`src/rtl/simon_pkg.sv`:
```
// Shared types for the Simon Says round sequencer: FSM states, colour codes
// and the one-hot button to colour-code conversion.
package simon_pkg;

    typedef enum logic [2:0] {
        ST_IDLE,
        ST_SHOW_ON,
        ST_SHOW_GAP,
        ST_INPUT,
        ST_FAIL,
        ST_WIN
    } round_state_t;

    typedef logic [1:0] colour_t;

    localparam int MAX_ROUND_DEFAULT = 32;

    // Multi-hot inputs map to their highest set bit; callers gate on onehot.
    function automatic colour_t onehot_to_code(input logic [3:0] oh);
        colour_t code;
        code = 2'd0;
        for (int i = 0; i < 4; i++) begin
            if (oh[i]) begin
                code = colour_t'(i);
            end
        end
        return code;
    endfunction

endpackage

```
`src/rtl/press_detect.sv`:
```
// Button edge detector: press pulses in the cycle buttons leave the all-released
// state; onehot/code describe the buttons sampled in that same cycle.
module press_detect
    import simon_pkg::*;
(
    input  logic       clk_i,
    input  logic       rst_i,
    input  logic [3:0] btn_i,
    output logic       press_o,
    output logic       onehot_o,
    output colour_t    code_o
);

    logic [3:0] prev_q;

    always_ff @(posedge clk_i) begin
        if (rst_i) begin
            prev_q <= 4'b0000;
        end else begin
            prev_q <= btn_i;
        end
    end

    assign press_o  = (btn_i != 4'b0000) && (prev_q == 4'b0000);
    assign onehot_o = (btn_i != 4'b0000) && ((btn_i & (btn_i - 4'd1)) == 4'b0000);
    assign code_o   = onehot_to_code(btn_i);

endmodule

```
`src/rtl/simon_round_ctrl.sv`:
```
// Simon Says round sequencer: plays back the pattern for the current round,
// then checks the player's presses; all outputs are registered state.
module simon_round_ctrl
    import simon_pkg::*;
#(
    parameter int FLASH_TICKS   = 4,
    parameter int GAP_TICKS     = 2,
    parameter int TIMEOUT_TICKS = 64,
    parameter int MAX_ROUND     = MAX_ROUND_DEFAULT
) (
    input  logic             flash_clk,
    input  logic             reset,
    input  logic             start,
    input  logic [31:0][2:0] segment,
    input  logic [3:0]       player_input,
    output logic [4:0]       check_round,
    output logic [4:0]       disp_idx,
    output logic             disp_on,
    output logic             expect_input,
    output logic             game_over,
    output logic             win,
    output logic [5:0]       score
);

    localparam int TMAX = (TIMEOUT_TICKS > FLASH_TICKS)
                        ? ((TIMEOUT_TICKS > GAP_TICKS) ? TIMEOUT_TICKS : GAP_TICKS)
                        : ((FLASH_TICKS > GAP_TICKS) ? FLASH_TICKS : GAP_TICKS);
    localparam int TW = $clog2(TMAX) + 1;

    round_state_t state_q, state_d;
    logic [TW-1:0] timer_q, timer_d;
    logic [4:0]    round_q, round_d;
    logic [4:0]    idx_q, idx_d;
    logic [5:0]    score_q, score_d;

    logic    press;
    logic    onehot;
    colour_t code;
    logic    match;
    logic    unused_seg_bits;

    press_detect u_press (
        .clk_i    (flash_clk),
        .rst_i    (reset),
        .btn_i    (player_input),
        .press_o  (press),
        .onehot_o (onehot),
        .code_o   (code)
    );

    assign match = onehot && (code == segment[idx_q][1:0]);

    // Only the low two bits of each pattern entry carry a colour.
    always_comb begin
        unused_seg_bits = 1'b0;
        for (int i = 0; i < 32; i++) begin
            unused_seg_bits = unused_seg_bits ^ segment[i][2];
        end
    end

    always_comb begin
        state_d = state_q;
        timer_d = timer_q + 1'b1;
        round_d = round_q;
        idx_d   = idx_q;
        score_d = score_q;
        case (state_q)
            ST_IDLE, ST_FAIL, ST_WIN: begin
                timer_d = timer_q;
                if (start) begin
                    state_d = ST_SHOW_ON;
                    timer_d = '0;
                    round_d = 5'd0;
                    idx_d   = 5'd0;
                    score_d = 6'd0;
                end
            end
            ST_SHOW_ON: begin
                if (timer_q == TW'(FLASH_TICKS - 1)) begin
                    state_d = ST_SHOW_GAP;
                    timer_d = '0;
                end
            end
            ST_SHOW_GAP: begin
                if (timer_q == TW'(GAP_TICKS - 1)) begin
                    timer_d = '0;
                    if (idx_q < round_q) begin
                        state_d = ST_SHOW_ON;
                        idx_d   = idx_q + 5'd1;
                    end else begin
                        state_d = ST_INPUT;
                        idx_d   = 5'd0;
                    end
                end
            end
            ST_INPUT: begin
                // A press in the timeout cycle is judged, not timed out.
                if (press) begin
                    timer_d = '0;
                    if (!match) begin
                        state_d = ST_FAIL;
                    end else if (idx_q < round_q) begin
                        idx_d = idx_q + 5'd1;
                    end else begin
                        if (score_q < 6'(MAX_ROUND)) begin
                            score_d = score_q + 6'd1;
                        end
                        if (round_q == 5'(MAX_ROUND - 1)) begin
                            state_d = ST_WIN;
                        end else begin
                            state_d = ST_SHOW_ON;
                            round_d = round_q + 5'd1;
                            idx_d   = 5'd0;
                        end
                    end
                end else if (timer_q == TW'(TIMEOUT_TICKS - 1)) begin
                    state_d = ST_FAIL;
                    timer_d = '0;
                end
            end
            default: begin
                state_d = ST_IDLE;
                timer_d = '0;
            end
        endcase
    end

    always_ff @(posedge flash_clk) begin
        if (reset) begin
            state_q <= ST_IDLE;
            timer_q <= '0;
            round_q <= 5'd0;
            idx_q   <= 5'd0;
            score_q <= 6'd0;
        end else begin
            state_q <= state_d;
            timer_q <= timer_d;
            round_q <= round_d;
            idx_q   <= idx_d;
            score_q <= score_d;
        end
    end

    assign check_round  = round_q;
    assign disp_idx     = idx_q;
    assign disp_on      = (state_q == ST_SHOW_ON);
    assign expect_input = (state_q == ST_INPUT);
    assign game_over    = (state_q == ST_FAIL);
    assign win          = (state_q == ST_WIN);
    assign score        = score_q;

endmodule

```
`config.mk`:
```
export PLATFORM = ihp-sg13g2
export DESIGN_NAME = simon_round_ctrl
export DESIGN_NICKNAME = d
export VERILOG_FILES = /design/src/rtl/simon_pkg.sv /design/src/rtl/press_detect.sv /design/src/rtl/simon_round_ctrl.sv
export SDC_FILE = /design/constraint.sdc
export NUM_CORES = 1
export LEC_CHECK = 0
export ABC_AREA = 1
export CAP_MARGIN = 30
export CORE_ASPECT_RATIO = 2
export CORE_UTILIZATION = 30
export CTS_CLUSTER_SIZE = 8
export DETAILED_ROUTE_END_ITERATION = 8
export DONT_BUFFER_PORTS = 1
export HOLD_SLACK_MARGIN = 0.15
export PLACE_DENSITY = 0.5
export SLEW_MARGIN = 20
export SYNTH_ARGS = -nofsm -noshare
export SYNTH_HDL_FRONTEND = slang
export SYNTH_SLANG_ARGS = --single-unit
```
`constraint.sdc`:
```
create_clock -name flash_clk -period 2.8 [get_ports flash_clk]
set_input_delay 0.56 -clock flash_clk [delete_from_list [all_inputs] [get_ports flash_clk]]
set_output_delay 0.56 -clock flash_clk [all_outputs]
set_load 0.05 [all_outputs]
```
==> results of run 1 <==
## power by group
part	switching [uW]	total, uW	internal (uW)
Clock	128	365	237
Sequential	98.1	764	666
Combinational	469	705	236
Total	695	1830	1140
## through the flow
| stage | setup slack [ps] | hold slack [ps] |
|---|---|---|
| 3_5_place_dp | 421.5 | 309.4 |
| 4_1_cts | 408.2 | 316.6 |
| 6_report | 446.0 | 314.5 |
| 2_1_floorplan | 1145 | 292.2 |
| 5_1_grt | 156.0 | 331.0 |
| 3_3_place_gp | 433.5 | 306.5 |
## cell usage in the layout, fill, tap and decap left out, drive strengths merged, types with 6 or more instances in the layout
master	instances
nand2	98
nor2	68
inv	60
nand3	52
dfrbpq	30
tiehi	30
a21oi	30
buf	30
nand2b	22
nor3	21
o21ai	16
nor2b	9
nand4	6
## worst register-to-register path, stage by stage, from the launching register on
cell and delay (ps):
dfrbpq_1 360, buf_1 220, buf_1 190, buf_1 190
nand2b_1 90, nand2_1 50, nand3_1 80, nand3_1 80
nand2_1 70, nand2_1 40, nand2_1 90, a21oi_1 80
nand3_1 120, nand2_2 60, buf_1 160, nand2_2 150
nor2_1 90, a21oi_1 50, nor2_1 60
## area by class of cell
type	count	area (sq um)	share of cell area (%)
repair buffers	21	152.4	2.914
flip-flops and latches	30	1470	28.10
multi-input cells	332	2807	53.66
clock buffers	9	212.3	4.058
tie cells	30	217.7	4.162
clock inverters	2	10.89	0.2081
inverters	58	361.1	6.903
## kinds of logic (layout without fill, tap and decap cells)
group	after synthesis	after routing	share of synthesized area (%)
AND/OR/NAND/NOR	282	282	46.51
buffers and inverters	74	90	14.55
AO/OA/AOI/OAI	49	49	9.191
flip-flops	30	30	29.32
other	1	30	0.1448
XOR/XNOR	1	1	0.2895
## worst max-delay path by stage
stage,endpoint,slack (ps),cells after the start
after global placement,score[3],430,18
after CTS,score[1],410,18
after floorplan,disp_idx[3],1150,16
final,score[1],450,18
after detailed placement,score[1],420,18
after global routing,score[1],160,18
## flip-flops by register name (all words and copies together), names as in the netlist
| signal | flops |
|---|---|
| state_q | 3 |
| u_press.prev_q | 4 |
| check_round | 5 |
| timer_q | 7 |
| disp_idx | 5 |
| score | 6 |
## routing by layer
metal   wire (um)  vias up
Metal4        402        0
Metal3       5422       52
Metal2       6091     1199
Metal1          -     1489
Metal5          0        -
==> impl_metrics.ini, run 1 <==
[status]
status = completed

[synthesis]
ys.flop_type = dfrbpq_1
yosysMostFrequentCell = nand2_1
synth_seq_cells = 30
syn_avg_cell_area_sq_um = 11.47
syn_inst = 437
synth_cell_type_count = 28
synth_area_leader_cell = dfrbpq_1
seq_area_frac_synth_pct = 29.32
syn_area_sq_um = 5013
synthTopCellsByCount = nand2_1 (91), nor2_1 (63), inv_1 (54)
synth_top_area_share_pct = 29.32
ys_top_cells_by_area = dfrbpq_1 (29%), nand2_1 (13%), nand3_1 (9.4%)
yosysWarnings = 1

[hold_path]
hold_start = timer_q[5]
worstHoldEndpoint = timer_q[5]
whs_path_depth = 2
min_path_type = flip-flop to flip-flop

[setup_path]
critPathLaunch = disp_idx[2]
critPathTopFamily = simple AND/OR/NAND/NOR gates
crit_buf_inv = 4
start_kind = flip-flop
cpPeakStageDelay_ps = 360
r2r_cells = 18
crit_path_cell_trace = buf_1 -> buf_1 -> buf_1 -> nand2b_1 -> nand2_1 -> nand3_1 -> nand3_1 -> nand2_1 -> nand2_1 -> nand2_1 -> a21oi_1 -> nand3_1 -> nand2_2 -> buf_1 -> nand2_2 -> nor2_1 -> a21oi_1 -> nor2_1
worst_r2r_startpoint = disp_idx[2]
arrival_ps = 2400
worst-path-max-fanout = 8
worst_path_max_delay_cell = dfrbpq_1
path_class = flip-flop to flip-flop
r2r_slack_ps = 450
worstReg2RegEnd = score[1]
worstPathRequired_ps = 2850
end_kind = flip-flop

[global_routing]
grt_use_metal3_pct = 9.430
antenna_found_initial = 0
grt_pass1_wl_um = 17800
grt_util_metal2_pct = 15.32
track_usage_pct = 6.040
busiest_layer = Metal2
grt_max_degree = 18
grt-ovfl-total = 0
grt_pass1_vias = 2686
use_metal4_pct = 0

[clock_network]
cts_buffer_depth = 2
cts_setup_buffers = 0
postCtsHoldBufs = 0
clk-insertion-delay-late_ps = 170
postCtsResizedCells = 0
cts-buffers-inserted = 9
clk_pin_slew_ps = 30
clkSinkCount = 30
clockRootBuffer = buf_8
htreeDepth = 3
cts_tree = done

[floorplan]
std_cell_rows = 47
taps = 0
fp.dieH_um = 217.8
die_area_sq_um = 27530
core_area_sq_um = 16120
dieWidth_um = 126.4
ioPinCount = 123
start_util_pct = 31.10

[sta]
drv_fanout = 0
final-setup-viol-count = 0
clock_skew_ps = 2.412
max_slew.worst_pin.slew_ps = 695.1
finalCritPeriodShare_pct = 84.07
slew_headroom_pct = 72.28
slew_violations = 0
fmax_mhz = 424.8
finalSetupTns_ps = 0
min_period_ps = 2354
final-hold-violation-count = 0
rsz0062_at_grt = no

[finish]
stdcell_count = 482
fillers = 1171
utilization_pct = 32.46
finalInstanceArea_sq_um = 5231
final_nets = 585
drive_gt1_share_pct = 6.017
diodes = 0
areaGrowthSynthToFinish_pct = 4.343

[power]
powerDensity_nw_per_um2 = 350.8
p_leak_uw = 0.6780
p_total_uw = 1835
ir_drop_v = 0.003108

[placement]
gp_congestion = 0.4823
dpl_cell_area_sq_um = 5008
dp.cells = 471
portBuffers = 0
dp_hpwl_um = 10110

[flow_run]
cap_violations = 0

[route]
wirelength_um = 11920
dr_total_vias = 2740
drtIter0Drc = 156
drc = 0
ant_nets = 0
drt_first_pass_iters = 5
viasPerCell = 5.685
wl_per_cell_um = 24.72
Note: power is estimated with default switching activity, not from simulation.
==> run 2: changes to the inputs <==
--- a/config.mk
+++ b/config.mk
@@ -13,7 +13,7 @@
 export DETAILED_ROUTE_END_ITERATION = 8
 export DONT_BUFFER_PORTS = 1
 export HOLD_SLACK_MARGIN = 0.15
-export PLACE_DENSITY = 0.5
+export PLACE_DENSITY = 0.51
 export SLEW_MARGIN = 20
 export SYNTH_ARGS = -nofsm -noshare
 export SYNTH_HDL_FRONTEND = slang
==> constraint.sdc (replaced) <==
create_clock -name flash_clk -period 2.15 [get_ports flash_clk]
set_input_delay 0.43 -clock flash_clk [delete_from_list [all_inputs] [get_ports flash_clk]]
set_output_delay 0.43 -clock flash_clk [all_outputs]
set_load 0.05 [all_outputs]
==> run 2 against run 1 <==
Net effect: register-to-register slack lost 150 ps; sequential share of layout area shrank 0.77 points; via count grew 2.2%; clock skew is essentially flat; clock power grew 31%; first-iteration DRC count shrank 3.8%; die area is the same; critical path depth shrank 1; critical path type unchanged; critical endpoint is now score[5].
==> impl_metrics.ini, run 2 (synthesis results as in run 1) <==
[setup_path]
arrival_ps = 1900
worst-path-max-fanout = 8
worstPathRequired_ps = 2200
r2r_cells = 17
path_class = flip-flop to flip-flop
start_kind = flip-flop
end_kind = flip-flop
worst_r2r_startpoint = disp_idx[2]
critPathLaunch = disp_idx[2]

[global_routing]
grt_pass1_wl_um = 18530
track_usage_pct = 6.254
grt_max_degree = 18
grt_pass1_vias = 2718
antenna_found_initial = 0
grt-ovfl-total = 0

[sta]
rsz0062_at_grt = no
clock_skew_ps = 2.551
final-setup-viol-count = 0
min_period_ps = 1850
slew_violations = 0
finalCritPeriodShare_pct = 86.06
finalSetupTns_ps = 0
drv_fanout = 0
final-hold-violation-count = 0
fmax_mhz = 540.4
setup_slack_ps = 299.6
slew_headroom_pct = 84.54
hold_ws_ps = 310.2
max_slew.worst_pin.slew_ps = 387.8

[floorplan]
taps = 0
ioPinCount = 123
die_area_sq_um = 27530
start_util_pct = 31.10
core_area_sq_um = 16120
std_cell_rows = 47
fp.dieH_um = 217.8
dieWidth_um = 126.4

[hold_path]
hold_start = reset
min_path_type = input port to flip-flop
whs_path_depth = 1

[clock_network]
postCtsResizedCells = 0
htreeDepth = 3
postCtsHoldBufs = 0
clk_pin_slew_ps = 30
cts-buffers-inserted = 9
cts_buffer_depth = 2
cts_setup_buffers = 0
clkSinkCount = 30
cts_tree = done
clockRootBuffer = buf_8
clk-insertion-delay-late_ps = 170

[route]
dr_total_vias = 2801
wirelength_um = 12250
drtIter0Drc = 150
viasPerCell = 5.682
drc = 0
wl_per_cell_um = 24.86
ant_nets = 0
drt_first_pass_iters = 4

[power]
p_leak_uw = 0.6770
powerDensity_nw_per_um2 = 454.1
ir_drop_v = 0.003675
p_total_uw = 2446

[placement]
gp_congestion = 0.4885
place_ws_ps = 169.9
portBuffers = 0
dp_hpwl_um = 10390

[finish]
multi_input_area_sq_um = 2807
mostFrequentLayoutCell = nand2_1
final_nets = 596
top_register = timer_q
regArea_sq_um = 1471
layout_common_cells = nand2_1 (91), nor2_1 (63), inv_1 (56), nand3_1 (52), tiehi (30)
drive_gt1_share_pct = 7.708
largest_reg_flops = 7
areaGrowthSynthToFinish_pct = 7.419
diodes = 0
fillers = 1139

[status]
status = completed

[flow_run]
cap_violations = 0
[run 2: path summary, 6_finish.rpt]
path	to	slack [ps]
max reg2reg	score[5]	300
min reg2reg	timer_q[5]	320
max	score[5]	300
min	score[4]	310
[run 2: layout make-up]
| type | count | area share [%] |
|---|---|---|
| Tie cell | 30 | 4.043 |
| Clock buffer | 9 | 3.942 |
| Sequential cell | 30 | 27.32 |
| Clock inverter | 2 | 0.2022 |
| Inverter | 58 | 6.705 |
| Multi-Input combinational cell | 332 | 52.12 |
| Timing Repair Buffer | 32 | 5.660 |
[run 2: layer usage]
metal,global-route usage (%),routed length [um],vias up
Metal5,0,0,-
Metal4,0.03345,348,0
Metal3,9.064,5259,70
Metal2,16.73,6647,1229
Metal1,-,-,1502
[run 2: per-stage QoR]
step / std cells / area, sq um / utilization, %
after floorplan: 466 / 5224 / -
after global routing: 493 / 5385 / 33.41
after global placement: 482 / 5160 / 32.02
after CTS: 493 / 5383 / 33.40
after detailed placement: 482 / 5160 / 32.02
final: 493 / 5385 / 33.41
[run 2: worst max-delay path: stages, from the launching register on]
cell and delay [ps]:
dfrbpq_2 270, buf_2 170, buf_1 130, nand2_1 60, nand3_1 50, nand3_1 110
nand3_1 90, nand2_1 60, nand2_1 50, nand3_1 80, nand2_1 50, nand3_1 120
nand2_2 120, buf_1 120, nand2_1 50, inv_1 80, a21oi_1 70, nor2_1 60
[run 2: power by group]
part | switching (uW) | internal (uW) | total, uW
registers | 114 | 868 | 982
logic | 647 | 338 | 985
clock network | 169 | 309 | 479
total | 930 | 1520 | 2450
==> run 3: changes to the inputs <==
--- a/config.mk
+++ b/config.mk
@@ -14,6 +14,7 @@
 export DONT_BUFFER_PORTS = 1
 export HOLD_SLACK_MARGIN = 0.15
 export PLACE_DENSITY = 0.51
+export REMOVE_ABC_BUFFERS = 1
 export SLEW_MARGIN = 20
 export SYNTH_ARGS = -nofsm -noshare
 export SYNTH_HDL_FRONTEND = slang
==> run 3 against run 2 <==
Net effect: die area is the same; wire length shrank 1.7%; setup slack gained 14 ps; via count shrank 1.5%; sequential share of layout area shrank 0.10 points; clock-buffer cell count is the same; critical path depth is the same; hold slack gained 2.3 ps; power shrank 0.87%; maximum frequency grew 0.75%; clock skew shrank 0.83 ps; flip-flop and latch count is the same.
==> impl_metrics.ini, run 3 (synthesis results as in run 1) <==
[sta]
min_period_ps = 1837
fmax_mhz = 544.5
slew_headroom_pct = 84.40
clock_skew_ps = 1.725
drv_fanout = 0
final-setup-viol-count = 0
rsz0062_at_grt = no
slew_violations = 0
finalCritPeriodShare_pct = 85.42
finalSetupTns_ps = 0
max_slew.worst_pin.slew_ps = 391.2
final-hold-violation-count = 0

[placement]
dp.cells = 486
gp_congestion = 0.4812
portBuffers = 0
dp_hpwl_um = 10410

[status]
status = completed

[floorplan]
dieWidth_um = 126.4
taps = 0
ioPinCount = 123
fp.dieH_um = 217.8
core_area_sq_um = 16120
std_cell_rows = 47
die_area_sq_um = 27530
start_util_pct = 31.10

[route]
viasPerCell = 5.553
dr_wl_metal4_um = 356
drtIter0Drc = 151
metal2_length_um = 6920
drt_first_pass_iters = 4
ant_nets = 0
wl_per_cell_um = 24.24
dr_total_vias = 2760
drc = 0
wl_metal3_um = 4757
wirelength_um = 12050

[global_routing]
antenna_found_initial = 0
grt-ovfl-total = 0
grt_pass1_vias = 2677
grt_max_degree = 18
track_usage_pct = 6.154
grt_pass1_wl_um = 18480

[flow_run]
cap_violations = 0

[finish]
top_register = timer_q
utilization_pct = 33.54
final_nets = 600
diodes = 0
stdcell_count = 497
largest_reg_flops = 7
areaGrowthSynthToFinish_pct = 7.818
layout_common_cells = nand2_1 (91), nor2_1 (63), inv_1 (56), nand3_1 (52), tiehi (30)
mostFrequentLayoutCell = nand2_1
drive_gt1_share_pct = 7.646

[clock_network]
cts_tree = done
clockRootBuffer = buf_8
htreeDepth = 3
clk-insertion-delay-late_ps = 170
clk_pin_slew_ps = 30
cts_buffer_depth = 2
cts_setup_buffers = 0
cts-buffers-inserted = 9
clkSinkCount = 30

[setup_path]
worstPathRequired_ps = 2200
start_kind = flip-flop
end_kind = flip-flop
path_class = flip-flop to flip-flop
arrival_ps = 1880
worst-path-max-fanout = 8

[power]
powerDensity_nw_per_um2 = 448.5
p_seq_share_pct = 39.8
power_frac_clock_pct = 19.6
p_sw_share_pct = 37.88
p_comb_share_pct = 40.6
ir_drop_v = 0.005335
p_leak_uw = 0.6747
p_total_uw = 2424
p_int_uw = 1505
p_sw_uw = 918.3

[hold_path]
min_path_type = flip-flop to flip-flop
-- run 3: cell count changes in the layout (fill, tap and decap cells not counted) --
cell	change
buf_1	+4
buf_4	+1
buf_8	-1
-- run 3: critical path, stage by stage, from the launching register on --
cell,delay [ps]
dfrbpq_1,290
inv_8,60
buf_1,140
a21oi_1,90
nand2_1,60
nand3_1,60
nand3_1,80
nand2_1,60
nand2_1,110
nand2_1,60
nand2_1,60
nand2_2,60
nand3_1,120
nand2_2,110
nand2_2,140
inv_2,70
a21oi_1,70
nor2_1,60
-- run 3: stage by stage --
stage,setup slack (ps),cell area (sq um),hold WS [ps]
floorplan,160.7,4855,292.8
global placement,204.9,5180,306.6
detailed placement,192.7,5180,311.7
CTS,176.8,5403,309.6
global route,60.99,5405,301.8
finish,313.4,5405,312.5
-- run 3: layer usage --
layer   vias to the layer above  global-route usage [%]  share of wire (%)
Metal1                     1509                       -                  -
Metal5                        -                       0               0.12
Metal2                     1202                   17.39                 57
Metal3                       47                   8.213                 39
Metal4                        2                       0                3.0
-- run 3: area by class of cell --
| class | instances | area, sq um |
|---|---|---|
| clock buffer | 9 | 212.3 |
| clock inverter | 2 | 10.89 |
| fill | 1142 | 10710 |
| inverter | 58 | 361.1 |
| multi-input combinational | 332 | 2807 |
| sequential | 30 | 1471 |
| tie | 30 | 217.7 |
| timing repair buffer | 36 | 324.8 |
-- run 3: path summary, 6_finish.rpt --
| check | slack (ps) | endpoint | from | cells past startpoint |
|---|---|---|---|---|
| setup / recovery | 310 | disp_idx[3] | disp_idx[0] | 17 |
| hold / removal | 310 | timer_q[5] | timer_q[5] | 2 |
| setup reg to reg | 310 | disp_idx[3] | disp_idx[0] | 17 |
| hold reg to reg | 310 | timer_q[5] | timer_q[5] | 2 |
-- run 3: power by group through the flow --
stage	clock (uW)	combinational, uW	sequential, uW
after CTS	489	996	969
after global routing	513	1120	978
after floorplan	0	683	1010
after detailed placement	0	993	975
final	474	985	966
after global placement	0	984	975
-- run 3: repair_timing --
action | CTS | global route
resized for setup | 0 | 1
hold buffers | 0 | 0
endpoints found under the setup margin | 0 | 9
endpoints found under the hold margin | 0 | 0
